File: src/rtl/lsu_pkg.sv
// Shared encodings for the load/store unit.
package lsu_pkg;

    localparam int unsigned XLEN = 32;

    // RV32I funct3 encodings for loads and stores
    localparam logic [2:0] F3_B  = 3'd0;
    localparam logic [2:0] F3_H  = 3'd1;
    localparam logic [2:0] F3_W  = 3'd2;
    localparam logic [2:0] F3_BU = 3'd4;
    localparam logic [2:0] F3_HU = 3'd5;

    typedef enum logic [1:0] {
        IDLE = 2'd0,
        RD   = 2'd1,
        WR   = 2'd2,
        RESP = 2'd3
    } state_e;

endpackage

File: src/rtl/lsu_align.sv
// Combinational lane handling: load extract/extend, store merge, request legality.
module lsu_align
    import lsu_pkg::*;
(
    input  logic [2:0]      chk_funct3,
    input  logic [1:0]      chk_addr,
    input  logic            chk_we,
    output logic            chk_err,
    input  logic [2:0]      funct3,
    input  logic [1:0]      addr_lo,
    input  logic [XLEN-1:0] word,
    input  logic [XLEN-1:0] wdata,
    output logic [XLEN-1:0] ld_data,
    output logic [XLEN-1:0] st_data
);

    logic       illegal;
    logic       misal;
    logic [7:0] byte_sel;
    logic [15:0] half_sel;

    // Misaligned access or funct3 not defined for this direction
    always_comb begin
        illegal = 1'b0;
        misal   = 1'b0;
        if (chk_we) begin
            illegal = (chk_funct3 > F3_W);
        end else begin
            illegal = (chk_funct3 == 3'd3) || (chk_funct3 == 3'd6) || (chk_funct3 == 3'd7);
        end
        case (chk_funct3)
            F3_H, F3_HU: misal = chk_addr[0];
            F3_W:        misal = |chk_addr;
            default:     misal = 1'b0;
        endcase
        chk_err = illegal | misal;
    end

    // Select the addressed lane and extend it to a full word
    always_comb begin
        byte_sel = word[{addr_lo, 3'b000} +: 8];
        half_sel = addr_lo[1] ? word[31:16] : word[15:0];
        case (funct3)
            F3_B:    ld_data = {{24{byte_sel[7]}}, byte_sel};
            F3_BU:   ld_data = {24'd0, byte_sel};
            F3_H:    ld_data = {{16{half_sel[15]}}, half_sel};
            F3_HU:   ld_data = {16'd0, half_sel};
            F3_W:    ld_data = word;
            default: ld_data = '0;
        endcase
    end

    // Overlay the store lane onto the old word; SW takes wdata whole
    always_comb begin
        st_data = word;
        case (funct3)
            F3_B: st_data[{addr_lo, 3'b000} +: 8] = wdata[7:0];
            F3_H: begin
                if (addr_lo[1]) begin
                    st_data[31:16] = wdata[15:0];
                end else begin
                    st_data[15:0] = wdata[15:0];
                end
            end
            default: st_data = wdata;
        endcase
    end

endmodule

File: src/rtl/lsu_rmw.sv
// Load/store unit with read-modify-write for sub-word stores to a word-only memory.
module lsu_rmw
    import lsu_pkg::*;
(
    input  logic            clk,
    input  logic            reset,
    input  logic            req_valid,
    output logic            req_ready,
    input  logic            req_we,
    input  logic [2:0]      req_funct3,
    input  logic [XLEN-1:0] req_addr,
    input  logic [XLEN-1:0] req_wdata,
    output logic            resp_valid,
    output logic [XLEN-1:0] resp_rdata,
    output logic            resp_err,
    output logic            mem_we,
    output logic [XLEN-1:0] mem_a,
    output logic [XLEN-1:0] mem_wd,
    input  logic [XLEN-1:0] mem_rd
);

    state_e          state_q, state_d;
    logic [XLEN-1:0] addr_q, addr_d;
    logic [2:0]      funct3_q, funct3_d;
    logic            we_q, we_d;
    logic [XLEN-1:0] wdata_q, wdata_d;
    logic [XLEN-1:0] rdata_q, rdata_d;
    logic            err_q, err_d;

    logic            req_err;
    logic [XLEN-1:0] ld_data;
    logic [XLEN-1:0] st_data;

    lsu_align u_align (
        .chk_funct3 (req_funct3),
        .chk_addr   (req_addr[1:0]),
        .chk_we     (req_we),
        .chk_err    (req_err),
        .funct3     (funct3_q),
        .addr_lo    (addr_q[1:0]),
        .word       (mem_rd),
        .wdata      (wdata_q),
        .ld_data    (ld_data),
        .st_data    (st_data)
    );

    // Next state; wdata_q is reused to hold the merged word after the RMW read
    always_comb begin
        state_d  = state_q;
        addr_d   = addr_q;
        funct3_d = funct3_q;
        we_d     = we_q;
        wdata_d  = wdata_q;
        rdata_d  = rdata_q;
        err_d    = err_q;
        case (state_q)
            IDLE: begin
                if (req_valid) begin
                    addr_d   = req_addr;
                    funct3_d = req_funct3;
                    we_d     = req_we;
                    wdata_d  = req_wdata;
                    rdata_d  = '0;
                    err_d    = req_err;
                    if (req_err) begin
                        state_d = RESP;
                    end else if (req_we && (req_funct3 == F3_W)) begin
                        state_d = WR;
                    end else begin
                        state_d = RD;
                    end
                end
            end
            RD: begin
                if (we_q) begin
                    wdata_d = st_data;
                    state_d = WR;
                end else begin
                    rdata_d = ld_data;
                    state_d = RESP;
                end
            end
            WR:      state_d = RESP;
            RESP:    state_d = IDLE;
            default: state_d = IDLE;
        endcase
    end

    // State and request registers
    always_ff @(posedge clk or posedge reset) begin
        if (reset) begin
            state_q  <= IDLE;
            addr_q   <= '0;
            funct3_q <= '0;
            we_q     <= 1'b0;
            wdata_q  <= '0;
            rdata_q  <= '0;
            err_q    <= 1'b0;
        end else begin
            state_q  <= state_d;
            addr_q   <= addr_d;
            funct3_q <= funct3_d;
            we_q     <= we_d;
            wdata_q  <= wdata_d;
            rdata_q  <= rdata_d;
            err_q    <= err_d;
        end
    end

    // Outputs decoded from state and registers
    assign req_ready  = (state_q == IDLE);
    assign resp_valid = (state_q == RESP);
    assign resp_rdata = rdata_q;
    assign resp_err   = err_q;
    assign mem_we     = (state_q == WR);
    assign mem_a      = ((state_q == RD) || (state_q == WR)) ? {addr_q[XLEN-1:2], 2'b00} : '0;
    assign mem_wd     = (state_q == WR) ? wdata_q : '0;

endmodule

File: config.mk
export PLATFORM = asap7
export DESIGN_NAME = lsu_rmw
export DESIGN_NICKNAME = d
export VERILOG_FILES = /design/src/rtl/lsu_pkg.sv /design/src/rtl/lsu_align.sv /design/src/rtl/lsu_rmw.sv
export SDC_FILE = /design/constraint.sdc
export NUM_CORES = 1
export LEC_CHECK = 0
export BUFFER_PORTS_ARGS = -buffer_cell BUFx2_ASAP7_75t_R
export CAP_MARGIN = 20
export CORE_MARGIN = 1
export CORE_UTILIZATION = 55
export CORNER = TC
export CTS_BUF_LIST = BUFx2_ASAP7_75t_R BUFx4_ASAP7_75t_R BUFx8_ASAP7_75t_R
export DETAILED_ROUTE_END_ITERATION = 10
export HOLD_SLACK_MARGIN = 5.0
export PLACE_DENSITY = 0.84
export SYNTH_ARGS = -nofsm -noshare
export SYNTH_HDL_FRONTEND = slang
export SYNTH_SLANG_ARGS = --single-unit
File: constraint.sdc
# times in ps, capacitances in fF
create_clock -name clk -period 430 [get_ports clk]
set_clock_uncertainty 15 [all_clocks]
set_input_delay 86 -clock clk [delete_from_list [all_inputs] [get_ports clk]]
set_output_delay 86 -clock clk [all_outputs]
set_load 3 [all_outputs]
* Yosys cells after proc, flatten, opt, wreduce, memory -nomap -nowiden
Cells that the tools add are included.
** Operators by class
- Reductions and logical operators :: 13
- Muxes and demuxes :: 21
- Shifts and indexed selects :: 3
- Magnitude comparators :: 1
- Equal/unequal tests :: 18
- Add/subtract/negate cells :: 1
- Bitwise operators :: 1
** Operators by type and width (count)
- two-way mux 32 bit :: 6
- one-hot mux 32 bit (2 select lines) :: 3
- one-hot mux 32 bit (5 select lines) :: 1
- two-way mux 16 bit :: 3
- bitwise mux 32 bit :: 1
- variable shift 8 x 7 -> 32 bit, first input constant :: 1
- variable part select 32 x 6 -> 8 bit :: 1
- variable part select 8 x 7 -> 32 bit :: 1
- == test 3 bit, second input constant :: 5
- == test 3 x 2 -> 1 bit, second input constant :: 3
- one-hot mux 2 bit (4 select lines) :: 1
- negation 5 -> 7 bit :: 1
- == test 3 x 1 -> 1 bit, second input constant :: 2
- two-way mux 2 bit :: 3
- != test 2 bit, second input constant :: 3
- AND reduction 5 bit :: 1
- == test 2 bit, second input constant :: 2
- AND reduction 4 bit :: 1
- OR reduction 2 bit :: 2
- > comparator 3 x 2 -> 1 bit, second input constant :: 1
- zero test 3 bit :: 1
- logical OR 1 bit :: 3
- != test 3 x 1 -> 1 bit, second input constant :: 1
- != test 3 bit, second input constant :: 1
- 9 further kinds :: 10
** Storage, ports and cells
- Logic and storage cells :: 66
- Input port bits :: 103
- Flip-flop bits (word level) :: 103

* Logic depth before layout (Yosys ltp)
Gate-level depths: netlist (run 1).
- Depth after elaboration :: 8
- Mapped depth :: 8

* Hierarchy
A second synthesis (run 1) with hierarchy kept.
** Unflattened totals
- Cell total of the unflattened synthesis :: 764
- Area total of the unflattened synthesis :: 99.057 sq um
** Modules (own cells, without submodules)
- lsu_rmw :: area each 76.501 sq um, times used 1, seq. area each 39.045 sq um, cells each 542
- lsu_align :: area each 22.555 sq um, times used 1, seq. area each 0.000 sq um, cells each 222

* Least setup slack after synthesis (run 1)
Ideal clock, no wire load.
- Path kind :: flip-flop to output port
- Start point :: register state_q[0]
- End point :: output mem_a[10]
- Data required time :: 329.0 ps
- Arrival :: 239.6 ps
- Stages on the path, launching flop included :: 6
- Setup slack :: 89.4 ps
- Path through :: DFFASRHQNx1 -> BUFx2 -> NAND2x2 -> AND2x2 -> BUFx2 -> NOR2x1
** On the way
- Word-level cells in the longest chain between the ends :: 3
- Elaborated cells between the ends (all ways) :: 4
- Classes of those cells :: eq/ne (2); mux (1); reduce/logical (1)
** Ends and longest elaborated chain
- start, declared :: RTL line lsu_rmw.sv:22 : state_e state_q, state_d;
- start signal, assigned :: RTL line lsu_rmw.sv:100 : state_q <= state_d;
- == test 2 x 1 -> 1 bit or == test 2 bit (tied branches) :: RTL line lsu_rmw.sv:116 : assign mem_a = ((state_q == RD) || (state_q == WR)) ? {addr_q[XLEN-1:2], 2'b00} : '0;
- logical OR 1 bit * :: RTL line lsu_rmw.sv:116
- two-way mux 32 bit * :: RTL line lsu_rmw.sv:116
- end, declared :: RTL line lsu_rmw.sv:17 : output logic [XLEN-1:0] mem_a,
Every way passes the cells marked *; elsewhere a longest branch is shown, timed or not.

* Worst setup path in the final report (run 1)
- Start point :: register state_q[0]
- End point :: output mem_a[5]
Same word-level chain as after synthesis.

==> results of run 1 <==
-- final timing paths --
| check | start | end | slack (ps) | cells after the start |
|---|---|---|---|---|
| max | state_q[0] | mem_a[5] | 14 | 6 |
| max reg2reg | state_q[0] | wdata_q[0] | 60 | 5 |
| min reg2reg | resp_rdata[20] | resp_rdata[20] | 40 | 1 |
| min in group asynchronous | reset | state_q[1] | 27 | 2 |
| min | req_addr[10] | addr_q[10] | 17 | 2 |
| max in group asynchronous | reset | wdata_q[25] | 281 | 3 |
-- cells in the final DEF (no fill, tap or decap) --
| cell type | instances |
|---|---|
| AND2x2 | 26 |
| INVx5 | 1 |
| INVx1 | 56 |
| OAI21x1 | 17 |
| BUFx3 | 12 |
| TIEHIx1 | 103 |
| INVx6 | 3 |
| OA21x2 | 61 |
| OR4x1 | 1 |
| NAND2x1 | 84 |
| DFFASRHQNx1 | 103 |
| NAND2x2 | 1 |
| INVx2 | 4 |
| AOI22x1 | 10 |
| AND3x1 | 40 |
| AO22x1 | 1 |
| TIELOx1 | 2 |
| CKINVDCx5p33 | 1 |
| OR3x1 | 17 |
| BUFx8 | 1 |
| AO222x2 | 7 |
| AO32x1 | 8 |
| OR2x2 | 6 |
| BUFx2 | 200 |
| BUFx6f | 4 |
| AO211x2 | 2 |
| BUFx4 | 9 |
| OA211x2 | 35 |
| AOI21x1 | 10 |
| AO221x1 | 10 |
| AND2x4 | 3 |
| INVx3 | 2 |
| BUFx4f | 1 |
| NOR2x1 | 49 |
| OR5x1 | 2 |
| AO21x2 | 9 |
| AO21x1 | 63 |
-- flip-flops by register name (all words and copies together), names as in the netlist --
| register | cells |
|---|---|
| wdata_q | 32 |
| resp_rdata | 32 |
| addr_q | 32 |
| funct3_q | 3 |
| we_q | 1 |
| state_q | 2 |
| resp_err | 1 |
-- repair_timing --
action / in CTS / in global routing
setup endpoints to repair: 18 / 20
resized for setup: 1 / 2
gates cloned: 0 / 0
hold endpoints to repair: 0 / 0
-- where the power goes --
group | switching, W | leakage, nW | internal [W] | total (W)
Clock | 0.000104 | 2.12 | 0.0000551 | 0.000159
Sequential | 0.000118 | 18.1 | 0.000471 | 0.000590
Combinational | 0.000648 | 61.0 | 0.000532 | 0.00118
Total | 0.000870 | 81.3 | 0.00106 | 0.00193
-- metal layers --
layer	vias up	GRT usage
M7	-	0
M6	0	0
M5	0	0.0431
M4	118	0.0528
M3	741	0.234
M2	4005	0.282
M1	2784	-
-- area by class of cell --
| class | count | area share |
|---|---|---|
| Timing Repair Buffer | 217 | 0.144 |
| Tap cell | 94 | 0.0242 |
| Clock inverter | 6 | 0.00746 |
| Multi-Input combinational cell | 462 | 0.405 |
| Clock buffer | 10 | 0.00965 |
| Sequential cell | 103 | 0.345 |
| Inverter | 61 | 0.0243 |
| Tie cell | 105 | 0.0405 |
-- worst register-to-register path: cells and delay by family (launching register included) --
kind,cells,stage delay (ps)
AND/OR/NAND/NOR,2,81
flip-flops,1,72
buffers and inverters,1,40
AO/OA/AOI/OAI,2,145
-- per-stage QoR --
stage	utilization	worst slack, ps	instance area, sq um
after CTS	0.692	12.8	113
after floorplan	-	55.2	96.9
final	0.692	14.4	113
after detailed placement	0.679	64.2	111
after global placement	0.679	70.2	111
after global routing	0.692	3.48	113
-- kinds of logic after synthesis --
| logic type | after synthesis |
|---|---|
| AOI/OAI and AO/OA | 233 |
| buffers and inverters | 113 |
| DFF | 103 |
| other | 2 |
| and+or+nand+nor | 229 |
==> run metrics, run 1 <==
area of the multi-input gates 45.9 sq um; slowest stage delay, CP between 70 and 80 ps; proportion of layout cells with a drive suffix above 1 0.402; required time at the worst-slack endpoint 329 ps; peak supply drop 4.61 mV; DIE WIDTH 15.0 microns; total number of vias about 7.6k; non-filler instance count after layout roughly 1.1k; Total Die Area approximately 220 sq um; fraction of the yosys area taken by sequential cells 0.423; die height approximately 15 microns; average instance area after synthesis 0.136 sq um; Sequential cell area 39.0 sq um; smallest hold slack between 15 and 20 ps; Tot GR Track Use 0.124; transition time at the pin with the least slew margin 160 ps; type of origin of the critical path flop; critical path start-end classification reg2out; M3 wire length 1070 microns; TritonCTS clock tree built; portion of synthesized cell area occupied by the leading cell type 0.423; worst relative slew slack 0.501; compound-cell area share of the yosys netlist 0.277; TritonRoute pass-1 iters 4; HPWL after DPL 1810 microns; global placer's final weighted congestion 0.640; slowest stage cell on the critical path DFFASRHQNx1; post-route minimum period 416 ps; average routed wire per standard cell 2.19 microns; Largest delay share family, worst path buffers and inverters; final slew viol count 0; clock buffer count from CTS 9; number of max-cap violations 0; CP Buf/Inv Count 3; number of register bits inferred by synthesis 103; routed vias/inst 7.23; number of clock sinks 103; setup repair after global routing missed its margin no; Final Hold Violating Endpoints 0; f_max 2.41 GHz; area added between synthesis and finish 22.6%; number of placement rows 47; fill count 914; effective utilization at floorplan 0.564; total wire length ~2300 microns; DR iter-0 viols 265; remaining design rule violation count 0; core region area ~160 sq um; WL M2 740 microns; Power, Total 0.00193 W; top post-synthesis cells by area DFFASRHQNx1 42%, NAND2x1 8.0%, OA21x2 6.7%; CP Max Fanout 23; Hold Buf Count CTS 0; Nets between 1k and 1.5k; H-tree level count 3; critical-path cell list BUFx4f, NAND2x2, AND2x4, BUFx6f, NOR2x1, BUFx2; Post-synth top flop DFFASRHQNx1; gate count after technology mapping 680; Ant. Diodes 0; Cell Area, Synth 92.4 sq um; num ports 203; antenna viol nets, final 0; count of different cell masters after synthesis 32; number of buffers on the longest clock path 2; share of the cycle needed by the critical path after routing 0.967; wire length of the first global-routing pass 3530 microns; power density relative to cell area 17,000 nW/um^2; worst path arrival time 315 ps; overall overflow remaining after global route 0; static power due to leakage 81.3 nW; outcome completed; Async S/R FF share, synth 1.00; Worst Hold Class in2reg; quantity of I/O buffers inserted on ports 200; clock tree root driver cell BUFx4; largest family of logic cells by synthesized area compound AO/OA/AOI/OAI gates; total negative setup slack 0 ps; parity-gate share of the synthesized area counting xor and xnor cells 0; pin count of the biggest net entering global routing 50; top-count cell post-synth DFFASRHQNx1; critical path endpoint category output pin; synthesized-area fraction occupied by and/or/nand/nor cells 0.220; post-synthesis share of cell area spent on full adders, half adders and majority gates 0; number of global-route vias before repair 6,748; warnings from Yosys 1; post-CTS setup buffers 0; clock latency at the later pin of the worst-skew pair 69 ps; placed insts 1,042; library cell with the largest summed area after synthesis DFFASRHQNx1; endpoints failing setup 0; clock edge transition at the registers on the reported setup and hold paths 35 ps; total length of routed M4 wires 388 microns; list of most frequent post-synthesis cells 103 x DFFASRHQNx1, 84 x NAND2x1, 63 x AO21x1, 61 x OA21x2, 58 x INVx1; top sig layer M5
No activity file was read; power rests on OpenSTA's default activity.
==> run 2, diff against run 1 <==
Settings changed: ABC_AREA from default to 1, CORE_UTILIZATION 55 to 57, PLACE_DENSITY 0.84 to 0.85.
==> run 2 against run 1 <==
Effect of this change: design area rose by 14%; flip-flop and latch count did not move; sequential power fell by 5.1%; combinational power rose by 17%; largest cell class unchanged; first-iteration DRC count fell by 41%; cell count rose by 16%; sequential share of layout area fell by 4.1 points; hold slack got worse by 0.87 ps; power rose by 8.7%; maximum frequency barely moved; clock power fell by 3%.
==> run metrics, run 2 <==
Total Die Area approximately 250 sq um; remaining design rule violation count 0; total number of vias 8,463; number of global-route vias before repair 7,806; Largest delay share family, worst path buffers and inverters; die height 15.8 microns; M3 wire length 1230 microns; TritonRoute pass-1 iters 4; Worst Hold Class in2reg; worst-case reg-to-reg path depth 7; endpoints failing setup 0; clock buffer count from CTS 9; DR iter-0 viols around 160; TritonCTS clock tree built; count of different cell masters after synthesis 29; reg-to-reg critical path startpoint state_q[1]; antenna viol nets, final 0; peak supply drop a little under 5 mV; H-tree level count 3; warnings from Yosys 1; setup slack on the worst flop-to-flop path between 40 and 50 ps; number of buffers on the longest clock path 2; WHS Path Cells 2; DIE WIDTH 15.8 microns; fraction of the yosys area taken by sequential cells 0.360; static power due to leakage between 80 and 90 nW; final slew viol count 0; clock tree root driver cell BUFx4; total negative setup slack 0 ps; post-route core utilization 0.695; Post-synth top flop DFFASRHQNx1; transition time at the pin with the least slew margin 176 ps; Most Frequent Cell on Critical Path NOR2x1; Power, Total 0.00210 W; critical-path cell list INVx4, NOR2x2, NOR2x1, BUFx5, NOR2x1, BUFx2; worst path arrival time around 310 ps; number of max-cap violations 0; CP Buf/Inv Count 3; quantity of I/O buffers inserted on ports 200; post-route minimum period 416 ps; setup repair after global routing missed its margin no; Async S/R FF share, synth 1.00; Cell Area, Synth 108 sq um; clock latency at the later pin of the worst-skew pair 68 ps; HPWL after DPL 1980 microns; most common cell after layout, fill and taps aside BUFx2; Nets 1,229; type of origin of the critical path flop; top-count cell post-synth INVx1; critical path start-end classification reg2out; number of cells on the critical path 6; routed vias/inst 6.87; total wire length roughly 2500 microns; outcome completed; Min-Delay Endpoint addr_q[8]; clock edge transition at the registers on the reported setup and hold paths about 33 ps; smallest hold slack 16.1 ps; WL M2 806 microns; core region area 185 sq um; average instance area after synthesis 0.127 sq um; share of the cycle needed by the critical path after routing 0.967; critical register-to-register path endpoint resp_rdata[8]; Final Hold Violating Endpoints 0; worst relative slew slack 0.450; non-filler instance count after layout 1,231; gate count after technology mapping about 850; portion of synthesized cell area occupied by the leading cell type 0.360; required time at the worst-slack endpoint approximately 330 ps; hold path startpoint req_addr[8]; list of most frequent post-synthesis cells 109 x INVx1, 103 x DFFASRHQNx1, 99 x NOR2x1, 99 x OAI21x1, 77 x NAND2x1; pin count of the biggest net entering global routing 76; global placer's final weighted congestion 0.590; proportion of layout cells with a drive suffix above 1 0.283; total length of routed M4 wires 358 microns; CP Launch Point state_q[1]; library cell with the largest summed area after synthesis DFFASRHQNx1; wire length of the first global-routing pass between 3000 and 4000 microns; number of register bits inferred by synthesis 103; overall overflow remaining after global route 0; top post-synthesis cells by area DFFASRHQNx1 36%, OAI21x1 11%, NOR2x1 8.0%; Tot GR Track Use 0.124; power density relative to cell area between 15,000 and 20,000 nW/um^2; slowest stage delay, CP 84 ps; placed insts 1,211; critical path endpoint category output pin; slowest stage cell on the critical path DFFASRHQNx1; commonest cells after routing, fill and taps aside 200 x BUFx2, 108 x INVx1, 103 x DFFASRHQNx1, 103 x TIEHIx1; f_max between 2 and 2.5 GHz; effective utilization at floorplan 0.585; number of placement rows 50; Ant. Diodes 0; number of clock sinks 103; area added between synthesis and finish 18.7%; average routed wire per standard cell 2.05 microns; CP Max Fanout 30; num ports 203
## run 2: metrics by stage
step                setup WS, ps  instance area [sq um]
floorplan                   55.2                    113
global placement            37.7                    127
detailed placement          32.7                    127
CTS                         5.76                    129
global route               0.359                    129
finish                      14.2                    129
## run 2: what timing repair did
item	CTS	global route
endpoints found under the setup margin	30	30
resized for setup	1	2
hold buffers	0	0
setup buffers	4	0
## run 2: how the worst max path moves through the flow
stage	to	slack, ps
final	mem_a[6]	14
after CTS	mem_a[6]	6
after global routing	mem_a[6]	0.4
after detailed placement	resp_rdata[4]	33
after floorplan	addr_q[0]	55
after global placement	resp_rdata[7]	38
## run 2: routing by layer
layer | track usage | share of wire | vias up
M7 | 0 | 0 | -
M6 | 0 | 0 | 0
M5 | 0.0415 | 0.051 | 0
M4 | 0.0498 | 0.14 | 123
M3 | 0.254 | 0.49 | 670
M2 | 0.263 | 0.32 | 4463
M1 | - | - | 3207
## run 2: logic make-up (layout without fill, tap and decap cells)
logic type / Yosys count / after routing / synth area share
flip-flops: 103 / 103 / 0.360
other: 2 / 105 / 0.000808
AO/OA/AOI/OAI: 294 / 294 / 0.303
buffers and inverters: 177 / 354 / 0.100
AND/OR/NAND/NOR: 275 / 275 / 0.236
## run 2: layout make-up
cell class              count  area, sq um
clock buffers              10         1.09
repair buffers            223         16.8
tie cells                 105         4.59
fillers                  1047         56.6
inverters                 115         5.28
well taps                 100         2.92
flip-flops and latches    103         39.0
multi-input cells         569         58.3
clock inverters             6        0.539
## run 2: report_power, final
part / internal [W] / switching (W) / total [W] / leakage, nW
registers: 0.000447 / 0.000113 / 0.000560 / 17.3
clock network: 0.0000532 / 0.000101 / 0.000154 / 1.95
logic: 0.000523 / 0.000859 / 0.00138 / 69.7
==> run 3, diff against run 2 <==
==> constraint.sdc (replaced) <==
# times in ps, capacitances in fF
create_clock -name clk -period 430 [get_ports clk]
set_clock_uncertainty 15 [all_clocks]
set_input_delay 43 -clock clk [delete_from_list [all_inputs] [get_ports clk]]
set_output_delay 43 -clock clk [all_outputs]
set_load 3 [all_outputs]
==> run 3 against run 2 <==
Effect of this change: critical path depth grew 5; maximum frequency fell by 1.2%; utilization is 6.7 points higher; worst setup slack worse by 5.0 ps; wire length increased by 11%; flip-flop and latch count unchanged; hold slack got worse by 9.7 ps; count of clock-buffer cells in the layout decreased by 1; global-route usage rose by 1.1 points; via count up 12%; combinational power up 5%; largest cell class unchanged.
==> run metrics, run 3 (same netlist as run 2, synthesis figures left out) <==
power density relative to cell area 15,300 nW/um^2; total number of vias 9,494; Internal Pwr Total 0.00105 W; Final Hold Violating Endpoints 0; TritonRoute pass-1 iters 4; area added between synthesis and finish 30.1%; outcome completed; DR iter-0 viols 207; DIE WIDTH about 16 microns; number of buffers on the longest clock path 2; number of max-cap violations 0; Layout Cell Area excl Fill 141 sq um; global placer's final weighted congestion 0.593; placed insts 1,211; Nets 1,399; smallest hold slack approximately 6.4 ps; average routed wire per standard cell 2.01 microns; share of power burned in combinational logic 0.672; clock edge transition at the registers on the reported setup and hold paths between 30 and 40 ps; total length of routed M4 wires around 380 microns; num ports 203; H-tree level count 3; number of global-route vias before repair 8,720; required time at the worst-slack endpoint 467 ps; post-route minimum period 421 ps; routed vias/inst 6.78; antenna viol nets, final 0; CP Max Fanout 32; final slew viol count 0; wire length of the first global-routing pass 4300 microns; total negative setup slack 0 ps; proportion of layout cells with a drive suffix above 1 0.377; quantity of I/O buffers inserted on ports 200; die height 15.8 microns; critical path endpoint category flop; area of the multi-input gates around 58 sq um; non-filler instance count after layout 1,401; most common cell after layout, fill and taps aside BUFx2; WL M2 between 800 and 900 microns; worst path arrival time 458 ps; WHS Path Cells 5; reported net switching power 0.00110 W; peak supply drop between 4 and 5 mV; clock tree root driver cell BUFx4; number of placement rows 50; Total Die Area 249 sq um; clock share of power 0.069; Ant. Diodes 0; Tot GR Track Use 0.135; total wire length about 2800 microns; clock buffer count from CTS 9; effective utilization at floorplan 0.585; critical path start-end classification reg2reg; fraction of power spent switching nets 0.511; setup repair after global routing missed its margin no; transition time at the pin with the least slew margin 210 ps; Worst Hold Class in2reg; overall overflow remaining after global route 0; fill count 878; number of clock sinks 103; worst relative slew slack 0.344; Sequential cell area 39.0 sq um; M3 wire length 1430 microns; static power due to leakage 101 nW; f_max between 2 and 2.5 GHz; remaining design rule violation count 0; worst-case reg-to-reg path depth 11; fraction of power consumed by sequential logic 0.260; clock latency at the later pin of the worst-skew pair approximately 70 ps; share of the cycle needed by the critical path after routing 0.979; commonest cells after routing, fill and taps aside 370 x BUFx2, 108 x INVx1, 103 x DFFASRHQNx1, 103 x TIEHIx1, 99 x OAI21x1; pin count of the biggest net entering global routing 66; core region area 185 sq um; type of origin of the critical path flop; endpoints failing setup 0; Post-Place Cell Area 127 sq um; TritonCTS clock tree built; HPWL after DPL 1940 microns
==> run 3: layout make-up <==
type | count | area share
clock buffer | 9 | 0.00652
clock inverter | 7 | 0.00414
inverter | 115 | 0.0374
multi-input combinational | 569 | 0.414
sequential | 103 | 0.277
tap | 100 | 0.0207
tie | 105 | 0.0326
timing repair buffer | 393 | 0.207
==> run 3: metrics by stage <==
stage / total power, W / util / setup WS [ps]
6_report: 0.00215 / 0.761 / 9.23
5_1_grt: 0.00223 / 0.761 / 0.0180
4_1_cts: 0.00213 / 0.755 / 3.68
3_5_place_dp: 0.00193 / 0.684 / 19.6
3_3_place_gp: 0.00192 / 0.684 / 25.5
2_1_floorplan: 0.00174 / - / 98.2
==> run 3: critical path: stages (launching register included) <==
cell and delay (ps):
DFFASRHQNx1 81, BUFx6f 27, BUFx3 20, NAND2x2 15
NOR2x2 41, NOR2x1 30, INVx1 22, NAND2x1 12
BUFx3 47, AND2x2 44, AOI21x1 12, BUFx2 19
==> run 3: repair_timing <==
item | 4_1_cts | 5_1_grt
hold buffers | 154 | 16
resized for setup | 0 | 1
setup buffers | 4 | 0
pin swaps | 0 | 1
setup endpoints to repair | 30 | 23
endpoints found under the hold margin | 127 | 16
==> run 3: worst paths after layout <==
kind / from / end / slack [ps]
setup / recovery: state_q[0] / wdata_q[19] / 9
hold / removal: mem_rd[15] / resp_rdata[15] / 6
setup reg to reg: state_q[0] / wdata_q[19] / 9
hold reg to reg: resp_rdata[5] / resp_rdata[5] / 40
max in group asynchronous: reset / wdata_q[31] / 253
min in group asynchronous: reset / resp_rdata[5] / 7
==> run 3: power groups by stage <==
stage / registers [W] / logic (W) / clock network [W]
6_report: 0.000559 / 0.00145 / 0.000148
5_1_grt: 0.000565 / 0.00151 / 0.000155
4_1_cts: 0.000556 / 0.00142 / 0.000146
3_5_place_dp: 0.000571 / 0.00136 / 0
3_3_place_gp: 0.000570 / 0.00135 / 0
2_1_floorplan: 0.000541 / 0.00120 / 0
==> run 3: routing by layer <==
layer  global-route usage  vias to the layer above  share of wire
M1                      -                     3547              -
M2                  0.289                     5005           0.31
M3                  0.285                      822           0.51
M4                 0.0464                      120           0.13
M5                 0.0390                        0          0.044
M6                      0                        0              0
M7                      0                        -              0
